**src/rtl/mem_arbiter.sv**
```systemverilog
// mem_arbiter: shares one synchronous 32x8 memory between the CPU and the program loader.
// Optional `ARB_ROUND_ROBIN_EN selects alternating winners on conflicts; default is CPU priority.
module mem_arbiter #(
  parameter int ADDR_W = 5,
  parameter int DATA_W = 8
) (
  input  logic              clk,
  input  logic              reset,
  input  logic              cpu_req,
  input  logic              cpu_we,
  input  logic [ADDR_W-1:0] cpu_addr,
  input  logic [DATA_W-1:0] cpu_wdata,
  output logic              cpu_gnt,
  output logic              cpu_rvalid,
  output logic [DATA_W-1:0] cpu_rdata,
  input  logic              ldr_req,
  input  logic              ldr_we,
  input  logic [ADDR_W-1:0] ldr_addr,
  input  logic [DATA_W-1:0] ldr_wdata,
  output logic              ldr_gnt,
  output logic              ldr_rvalid,
  output logic [DATA_W-1:0] ldr_rdata,
  output logic              mem_en,
  output logic              mem_we,
  output logic [ADDR_W-1:0] mem_addr,
  output logic [DATA_W-1:0] mem_wdata,
  input  logic [DATA_W-1:0] mem_rdata,
  output logic              busy
);

  typedef enum logic [1:0] {S_IDLE, S_ACCESS, S_RESP} state_t;
  typedef enum logic {OWN_CPU = 1'b0, OWN_LDR = 1'b1} owner_t;

  state_t              r_state;
  state_t              w_next_state;
  owner_t              r_owner;
  owner_t              w_sel_owner;
  logic                r_we;
  logic [ADDR_W-1:0]   r_addr;
  logic [DATA_W-1:0]   r_wdata;
  logic                w_any_req;
  logic                w_take;
  logic                w_access;
  logic                w_rd_resp;

  assign w_any_req = cpu_req | ldr_req;

`ifdef ARB_ROUND_ROBIN_EN
  owner_t r_last_owner;

  // On a conflict the requester that did not win last time goes first.
  assign w_sel_owner = (cpu_req && ldr_req) ? ((r_last_owner == OWN_LDR) ? OWN_CPU : OWN_LDR)
                                            : (cpu_req ? OWN_CPU : OWN_LDR);

  always_ff @(posedge clk) begin
    if (reset) begin
      r_last_owner <= OWN_LDR;
    end else if (w_take) begin
      r_last_owner <= w_sel_owner;
    end
  end
`else
  assign w_sel_owner = cpu_req ? OWN_CPU : OWN_LDR;
`endif

  always_comb begin
    // NOTE: every output of this block gets a default first, so no path can infer a latch.
    w_next_state = r_state;
    w_take       = 1'b0;
    case (r_state)
      S_IDLE, S_RESP: begin
        if (w_any_req) begin
          w_take       = 1'b1;
          w_next_state = S_ACCESS;
        end else begin
          w_next_state = S_IDLE;
        end
      end
      S_ACCESS: w_next_state = S_RESP;
      default:  w_next_state = S_IDLE;
    endcase
  end

  always_ff @(posedge clk) begin
    // NOTE: state is updated with non-blocking assignments so every flop samples pre-edge values.
    if (reset) begin
      r_state <= S_IDLE;
      r_owner <= OWN_CPU;
      r_we    <= 1'b0;
      r_addr  <= '0;
      r_wdata <= '0;
    end else begin
      r_state <= w_next_state;
      if (w_take) begin
        r_owner <= w_sel_owner;
        r_we    <= (w_sel_owner == OWN_CPU) ? cpu_we    : ldr_we;
        r_addr  <= (w_sel_owner == OWN_CPU) ? cpu_addr  : ldr_addr;
        r_wdata <= (w_sel_owner == OWN_CPU) ? cpu_wdata : ldr_wdata;
      end
    end
  end

  // Memory side is decoded purely from registers: no request reaches mem_* combinationally.
  assign w_access  = (r_state == S_ACCESS);
  assign w_rd_resp = (r_state == S_RESP) && !r_we;

  assign mem_en    = w_access;
  assign mem_we    = w_access && r_we;
  assign mem_addr  = w_access ? r_addr : '0;
  assign mem_wdata = (w_access && r_we) ? r_wdata : '0;

  assign cpu_gnt    = w_access  && (r_owner == OWN_CPU);
  assign ldr_gnt    = w_access  && (r_owner == OWN_LDR);
  assign cpu_rvalid = w_rd_resp && (r_owner == OWN_CPU);
  assign ldr_rvalid = w_rd_resp && (r_owner == OWN_LDR);
  assign cpu_rdata  = cpu_rvalid ? mem_rdata : '0;
  assign ldr_rdata  = ldr_rvalid ? mem_rdata : '0;

  assign busy = (r_state != S_IDLE);

endmodule

```
**config.mk**
```make
export PLATFORM = ihp-sg13g2
export DESIGN_NAME = mem_arbiter
export DESIGN_NICKNAME = d
export VERILOG_FILES = /design/src/rtl/mem_arbiter.sv
export SDC_FILE = /design/constraint.sdc
export NUM_CORES = 1
export LEC_CHECK = 0
export BUFFER_PORTS_ARGS = -buffer_cell sg13g2_buf_2
export CORE_MARGIN = 35
export CORE_UTILIZATION = 40
export CTS_CLUSTER_SIZE = 5
export DETAILED_ROUTE_END_ITERATION = 8
export PLACE_DENSITY = 0.73
export SYNTH_ARGS = -nofsm -noshare
export SYNTH_HDL_FRONTEND = slang
export SYNTH_SLANG_ARGS = --single-unit
export TNS_END_PERCENT = 100
```
**constraint.sdc**
```tcl
create_clock -name clk -period 0.96 [get_ports clk]
set_clock_uncertainty 0.05 [all_clocks]
set_input_delay 0.096 -clock clk [delete_from_list [all_inputs] [get_ports clk]]
set_output_delay 0.096 -clock clk [all_outputs]
set_load 0.03 [all_outputs]
```
---- Word-level counts from Yosys, hierarchy flattened ----
Index checks and enable logic that the tools add are counted.
word-level totals
  word-level logic and storage cells ...... 31
  flip-flop bits (word level) ............. 17
  output and inout port bits .............. 36
cells by class
  mux-type cells .......................... 12
  reduce and logical (&&, ||, !) cells .... 10
  equal/unequal tests ..................... 2
  bitwise operators ....................... 2
operator list
  cell                count
  $mux 8              4
  $mux 5              2
  $logic_and 1x1->1   6
  $mux 1              5
  $pmux 2 s2          1
  $eq 2x1->1 const B  1
  $eq 2x2->1 const B  1
  $logic_not 2->1     1
  $reduce_bool 2->1   1
  $reduce_or 2->1     1
  $logic_not 1->1     1
  $not 1->1           1
  $or 1x1->1          1

---- Longest topological paths before layout ----
Gate-level depths: netlist of the first run.
  word-level depth ........................ 4
  gate-level depth with buffers ........... 6
  mapped depth without buffers ............ 3

---- Worst setup path after synthesis of the first run ----
OpenSTA, ideal clock, no wires.
  kind .................................... register to output
  from .................................... register r_state[0]
  to ...................................... output port mem_wdata[0]
  path slack .............................. -126 ps
  stages on the path, launching flop included .. 6
  arrival time ............................ 940 ps
  cells stage by stage .................... dfrbpq_1 buf_16 nor2b_2 and2_1 buf_8 and2_1
on the way
  word-level cells in the longest chain between the ends .. 3
ends and longest elaborated chain
  element                 RTL line  text
  from (decl)             34        state_t r_state;
  from (signal assigned)  93        r_state <= w_next_state;
  $eq 2x1->1              104       assign w_access = (r_state == S_ACCESS);
  net mem_en              23        output logic mem_en,
  $logic_and 1x1->1       n/a
  net mem_we              24        output logic mem_we,
  $mux 8                  110       assign mem_wdata = (w_access && r_we) ? r_wdata : '0;
  to (decl)               26        output logic [DATA_W-1:0] mem_wdata,
The timed path passes the listed nets, and every way through them passes these cells.

---- Worst setup path in the final report of the first run ----
  from .................................... register r_state[0]
  to ...................................... output port mem_wdata[2]
on the way
  word-level cells in the longest chain between the ends .. 3
ends and longest elaborated chain
  element            RTL line
  $eq 2x1->1         104
  $logic_and 1x1->1  110
  $mux 8             110
Every way passes these cells.

==> results of run 1 <==
[critical path: cells and delay by family, from the launching register on]
family	cells	cell delay, ns
buffers and inverters	2	0.17
DFF	1	0.21
and+or+nand+nor	3	0.38
[worst min path at each step]
stage                            startpoint                 endpoint  slack (ns)
floorplan                           ldr_req     r_owner$_SDFFE_PP0P_        0.16
detailed placement  r_wdata[1]$_SDFFE_PP0P_  r_wdata[1]$_SDFFE_PP0P_        0.23
finish                                reset  r_wdata[1]$_SDFFE_PP0P_        0.04
global route                          reset  r_wdata[1]$_SDFFE_PP0P_        0.03
CTS                                   reset  r_wdata[1]$_SDFFE_PP0P_        0.04
global placement     r_addr[0]$_SDFFE_PP0P_   r_addr[0]$_SDFFE_PP0P_        0.23
[cell families (layout without fill, tap and decap cells)]
kind of cell    count (synthesis)  in the layout  synth area share
compound gates                 15             15           0.06842
flops                          17             17            0.4026
buf+inv                        14            114           0.08684
mux                            14             14            0.1228
other cells                     1             17          0.003509
simple gates                   69             69            0.3158
[metal layers]
| layer | routed length (µm) | GRT usage | vias up |
|---|---|---|---|
| Metal5 | 0 | 0 | - |
| Metal4 | 133 | 0 | 0 |
| Metal3 | 3078 | 0.07453 | 21 |
| Metal2 | 4415 | 0.1387 | 594 |
| Metal1 | - | - | 674 |
[flip-flops by register name, summed over array words and instances (netlist names)]
name and cells:
r_we 1, r_owner 1, r_state 2, r_wdata 8, r_addr 5
[per-stage QoR]
| stage | instances | TNS [ns] | worst slack (ns) | utilization |
|---|---|---|---|---|
| finish | 246 | -3.554 | -0.1360 | 0.7547 |
| global route | 246 | -5.577 | -0.2137 | 0.7547 |
| CTS | 246 | -3.755 | -0.1603 | 0.7442 |
| detailed placement | 232 | -0.2411 | -0.04401 | 0.6025 |
| global placement | 232 | 0 | 0.03582 | 0.6025 |
| floorplan | 146 | -2.261 | -0.1107 | - |
[area by class of cell]
type | count | area, µm²
multi-input combinational | 98 | 1094
timing repair buffer | 103 | 1499
clock inverter | 3 | 16.33
clock buffer | 5 | 72.58
fill | 207 | 1194
tie | 17 | 123.4
sequential | 17 | 840.1
inverter | 3 | 27.22
[power breakdown]
group          total (W)  switching [W]  internal, W
clock network   0.000374       0.000173     0.000201
registers        0.00106      0.0000236      0.00103
logic           0.000416       0.000189     0.000227
[repair_timing]
action / in CTS / in global routing
pin swaps: 16 / 5
resized for setup: 86 / 8
setup endpoints to repair: 35 / 39
setup buffers: 7 / 3
[placed cells by master (no fill, tap or decap), drive strengths merged, types with 6 or more instances in the layout]
cell    count
inv         6
buf       108
dfrbpq     17
and2       32
mux2       14
tiehi      17
nor3       29
a21oi      14
==> flow_summary_export.csv, run 1 <==
group,metric,value,unit
setup_path,crit_end,"mem_wdata[2]",
setup_path,worst_path_max_delay_cell,"dfrbpq_2",
logic_synthesis,ys_top_cells_by_area,"dfrbpq_1 (40%), and2_1 (14%), nor3_1 (13%)",
clocking,clk_path_buf_depth,2,
power,peakVddDrop,5281,µV
floorplanning,dieWidth,141.9,µm
placement,io_buffers,75,
final_layout,layout-drive-gt1-share,0.5325,
setup_path,r2r_cells,5,
sta,fin_hold_ws,0.03781,ns
global_route,grt_pass1_vias,1394,
detailed_routing,drc_errors,0,
setup_path,crit_path_frequent_cell,"and2_2",
sta,postLayoutSetupSlackWorst,-0.1360,ns
setup_path,cp.required,0.81,ns
final_layout,area_growth,77.54,%
global_route,grt.total_usage,0.05156,
placement,place.gp.congestion,0.6224,
detailed_routing,first_pass_iters,4,
setup_path,cp_data_arrival_time,0.95,ns
setup_path,critPathLaunchType,"register",
setup_path,r2r-start,"r_state[0]$_SDFF_PP0_",
worst_hold_path,hold_depth,2,
floorplanning,start_util,0.4251,
global_route,grt-ovfl-total,0,
power,power,0.001848,W
floorplanning,rows,18,
sta,finalHoldViolations,0,
global_route,grt_start_max_net_pins,9,
setup_path,crit_path_start,"r_state[0]$_SDFF_PP0_",
logic_synthesis,yosysTopAreaCell,"dfrbpq_1",
placement,dp_hpwl,6330,µm
setup_path,cpPeakStageDelay,0.21,ns
floorplanning,coreArea,4866,µm²
clocking,cts_tree,"built",
worst_hold_path,hp-class,"in2reg",
power,cellPowerDensity,503.1,nW/µm²
logic_synthesis,synth_top_area_frac,0.4026,
logic_synthesis,syn_area,2068,µm²
sta,rsz0062_at_grt,"yes",
outcome,outcome,"finished with violations",
setup_path,path_class,"reg2out",
logic_synthesis,syn_avg_cell_area,15.91,µm²
placement,place_area,2932,µm²
clocking,cts-root-buf,"buf_4",
clocking,clk_pin_slew,0.04,ns
sta,max_freq,912.4,MHz
floorplanning,die_h,141.9,µm
detailed_routing,finalWirelength,7628,µm
floorplanning,ios,76,
clocking,clock-sinks,17,
final_layout,antenna_cells,0,
clocking,clock_latency,0.18,ns
logic_synthesis,ys_ff_latch,17,
sta,maxSlewViolCount,0,
floorplanning,taps,0,
run,cap_violations,0,
clocking,htreeDepth,2,
sta,drv_fanout,0,
logic_synthesis,ys.warnings.count,1,
setup_path,reg2reg_to,"r_addr[3]$_SDFFE_PP0P_",
sta,slew-limit-headroom,0.9376,
logic_synthesis,seq_area_frac_synth,0.4026,
detailed_routing,wl_per_cell,31.01,µm
outcome,failed_checks,"negative setup slack",
clocking,cts_made_buffers,5,
sta,post-route-period-util,1.142,
setup_path,r2r_slack,0.01,ns
floorplanning,dieArea,20140,µm²
logic_synthesis,synth_cells,130,
logic_synthesis,yosysUniqueCellTypes,19,
clocking,ctsHoldBuffers,0,
logic_synthesis,synth_common_cells,"and2_1 (32), nor3_1 (29), dfrbpq_1 (17)",
detailed_routing,ant_nets,0,
final_layout,final_area,3672,µm²
power,leakage,121.2,nW
detailed_routing,via_count,1289,
detailed_routing,first_iter_violations,87,
global_route,grt_pass1_wl,10820,µm
global_route,antenna_found_initial,0,
logic_synthesis,yosys.cell_count.top_type,"and2_1",
sta,min_period,1.096,ns
sta,tightestPinTransition,0.1564,ns
final_layout,nets,285,
setup_path,crit_chain,"nor2b_2 > and2_2 > buf_2 > and2_2 > buf_8",
logic_synthesis,ys.flop_type,"dfrbpq_1",
detailed_routing,post_drt_via_cell_ratio,5.240,
setup_path,end_kind,"output port",
sta,setup-violations-final,33,
setup_path,critPathMaxFanout,4,
No activity file was read; power rests on OpenSTA's default activity.
==> run 2, diff against run 1 <==
--- a/config.mk
+++ b/config.mk
@@ -6,11 +6,14 @@
 export NUM_CORES = 1
 export LEC_CHECK = 0
 export BUFFER_PORTS_ARGS = -buffer_cell sg13g2_buf_2
+export CELL_PAD_IN_SITES_DETAIL_PLACEMENT = 1
+export CELL_PAD_IN_SITES_GLOBAL_PLACEMENT = 2
+export CORE_ASPECT_RATIO = 0.5
 export CORE_MARGIN = 35
-export CORE_UTILIZATION = 40
+export CORE_UTILIZATION = 26
 export CTS_CLUSTER_SIZE = 5
 export DETAILED_ROUTE_END_ITERATION = 8
-export PLACE_DENSITY = 0.73
+export PLACE_DENSITY_LB_ADDON = 0.1
 export SYNTH_ARGS = -nofsm -noshare
 export SYNTH_HDL_FRONTEND = slang
 export SYNTH_SLANG_ARGS = --single-unit
==> flow_summary_export.csv, run 2 (synthesis gave the netlist of run 1 again) <==
group,metric,value,unit
placement,dp.cells,231,
setup_path,reg2reg_to,"r_owner$_SDFFE_PP0P_",
detailed_routing,wl_metal3,3446,µm
power,cellPowerDensity,493.2,nW/µm²
detailed_routing,finalWirelength,7839,µm
power,leakage,229.1,nW
sta,slew-limit-headroom,0.9374,
detailed_routing,drc_errors,0,
setup_path,crit_path_start,"r_owner$_SDFFE_PP0P_",
final_layout,layout-drive-gt1-share,0.5458,
clocking,clk_path_buf_depth,2,
global_route,grt.total_usage,0.03875,
placement,place.gp.congestion,0.5744,
sta,rsz0062_at_grt,"yes",
detailed_routing,wl_per_cell,31.23,µm
setup_path,cp_data_arrival_time,0.95,ns
power,p_int,0.001492,W
floorplanning,dieArea,26100,µm²
detailed_routing,first_pass_iters,2,
run,cap_violations,0,
clocking,cts_tree,"built",
clocking,cts-root-buf,"buf_4",
worst_hold_path,hold_end,"r_state[1]$_SDFF_PP0_",
power,p_switching,0.0003945,W
final_layout,antenna_cells,0,
global_route,grt_pass1_vias,1393,
worst_hold_path,hp-class,"in2reg",
placement,dp_hpwl,6455,µm
sta,max_freq,908.5,MHz
sta,maxSlewViolCount,0,
clocking,ctsHoldBuffers,0,
sta,finalHoldViolations,0,
worst_hold_path,hold_start,"reset",
floorplanning,dieWidth,196.1,µm
power,netSwitchingFraction,0.2091,
final_layout,regArea,840.1,µm²
detailed_routing,drt-metal2-wl,4389,µm
floorplanning,taps,0,
global_route,antenna_found_initial,0,
outcome,failed_checks,"negative setup slack",
setup_path,cp.required,0.81,ns
floorplanning,rows,15,
final_layout,nets,290,
setup_path,r2r_cells,7,
clocking,htreeDepth,2,
sta,setup-violations-final,36,
detailed_routing,wl_metal4,3,µm
sta,tightestPinTransition,0.1570,ns
sta,post-route-period-util,1.147,
final_layout,mostFrequentLayoutCells,"buf_2 (48), buf_8 (41), nor3_1 (29)",
sta,min_period,1.101,ns
setup_path,r2r_slack,0,ns
final_layout,nFillCells,483,
power,seqPwrFrac,0.561,
floorplanning,die_h,133.1,µm
detailed_routing,post_drt_via_cell_ratio,4.829,
sta,drv_fanout,0,
floorplanning,start_util,0.2901,
detailed_routing,via_count,1212,
clocking,clock-sinks,17,
sta,postLayoutSetupSlackWorst,-0.1408,ns
final_layout,instances_no_fill,251,
final_layout,largest_reg_flops,8,
detailed_routing,ant_nets,0,
outcome,outcome,"finished with violations",
setup_path,critPathMaxFanout,8,
final_layout,layout_commonest_cell,"buf_2",
power,p_comb_frac,0.239,
clocking,cts_made_buffers,5,
worst_hold_path,hold_depth,2,
setup_path,r2r-start,"r_state[0]$_SDFF_PP0_",
final_layout,regMostFlops,"r_wdata",
global_route,grt-ovfl-total,0,
clocking,clk_pin_slew,0.04,ns
final_layout,final_util,0.5364,
sta,fin_setup_tns,-3.565,ns
setup_path,end_kind,"output port",
floorplanning,coreArea,7131,µm²
final_layout,largestRegisters,"r_wdata: 8 flops, r_addr: 5 flops, r_state: 2 flops",
placement,io_buffers,75,
global_route,grt_pass1_wl,10950,µm
final_layout,area_growth,84.91,%
floorplanning,ios,76,
global_route,grt_start_max_net_pins,9,
setup_path,path_class,"reg2out",
final_layout,multi_input_area,1098,µm²
setup_path,critPathLaunchType,"register",
power,power,0.001886,W
clocking,clock_latency,0.18,ns
power,peakVddDrop,5127,µV
power,pwr-share-clk,0.200,
detailed_routing,first_iter_violations,22,
run 2: changes by cell type in the layout (fill, tap and decap cells not counted), sizes merged:
cell | previous run | this run
buf | 108 | 113
run 2: timing repair:
action | CTS | global route
endpoints found under the setup margin | 40 | 46
pin swaps | 20 | 6
resized for setup | 92 | 14
setup buffers | 10 | 5
run 2: final cells by class:
type / count / area share
clock buffers: 5 / 0.01898
clock inverters: 3 / 0.004269
inverters: 3 / 0.007590
multi-input cells: 98 / 0.2870
flip-flops and latches: 17 / 0.2196
tie cells: 17 / 0.03226
repair buffers: 108 / 0.4303
run 2: worst max-delay path, stage by stage (launching register included):
cell and delay (ns):
dfrbpq_2 0.21, inv_2 0.04, nor4_2 0.16, buf_4 0.16, and2_2 0.12, buf_8 0.08
run 2: how the worst max path moves through the flow:
stage                                   end  cells after the start
floorplan                      cpu_rdata[0]                      3
global placement               mem_wdata[5]                      5
detailed placement  r_wdata[4]$_SDFFE_PP0P_                      5
CTS                            cpu_rdata[6]                      5
global route                   ldr_rdata[3]                      5
finish                         ldr_rdata[3]                      5
run 2: routing by layer:
layer | GRT usage | part of all wire | up-vias
Metal2 | 0.09521 | 0.56 | 528
Metal1 | - | - | 682
Metal4 | 0 | 0.00038 | 0
Metal5 | 0 | 0 | -
Metal3 | 0.06314 | 0.44 | 2
run 2: power groups by stage:
stage / clock network [W] / logic [W] / registers [W]
global route: 0.000423 / 0.000488 / 0.00106
detailed placement: 0 / 0.000335 / 0.00106
CTS: 0.000394 / 0.000430 / 0.00106
floorplan: 0 / 0.000211 / 0.00106
finish: 0.000378 / 0.000450 / 0.00106
global placement: 0 / 0.000329 / 0.00106
run 2: through the flow:
step | hold slack (ns) | cell area, µm² | setup WS (ns)
2_1_floorplan | 0.1629 | 2228 | -0.1107
6_report | 0.03396 | 3825 | -0.1408
5_1_grt | 0.03395 | 3825 | -0.1995
3_3_place_gp | 0.2270 | 2938 | 0.03365
4_1_cts | 0.03449 | 3712 | -0.1340
3_5_place_dp | 0.2349 | 2938 | 0.004257
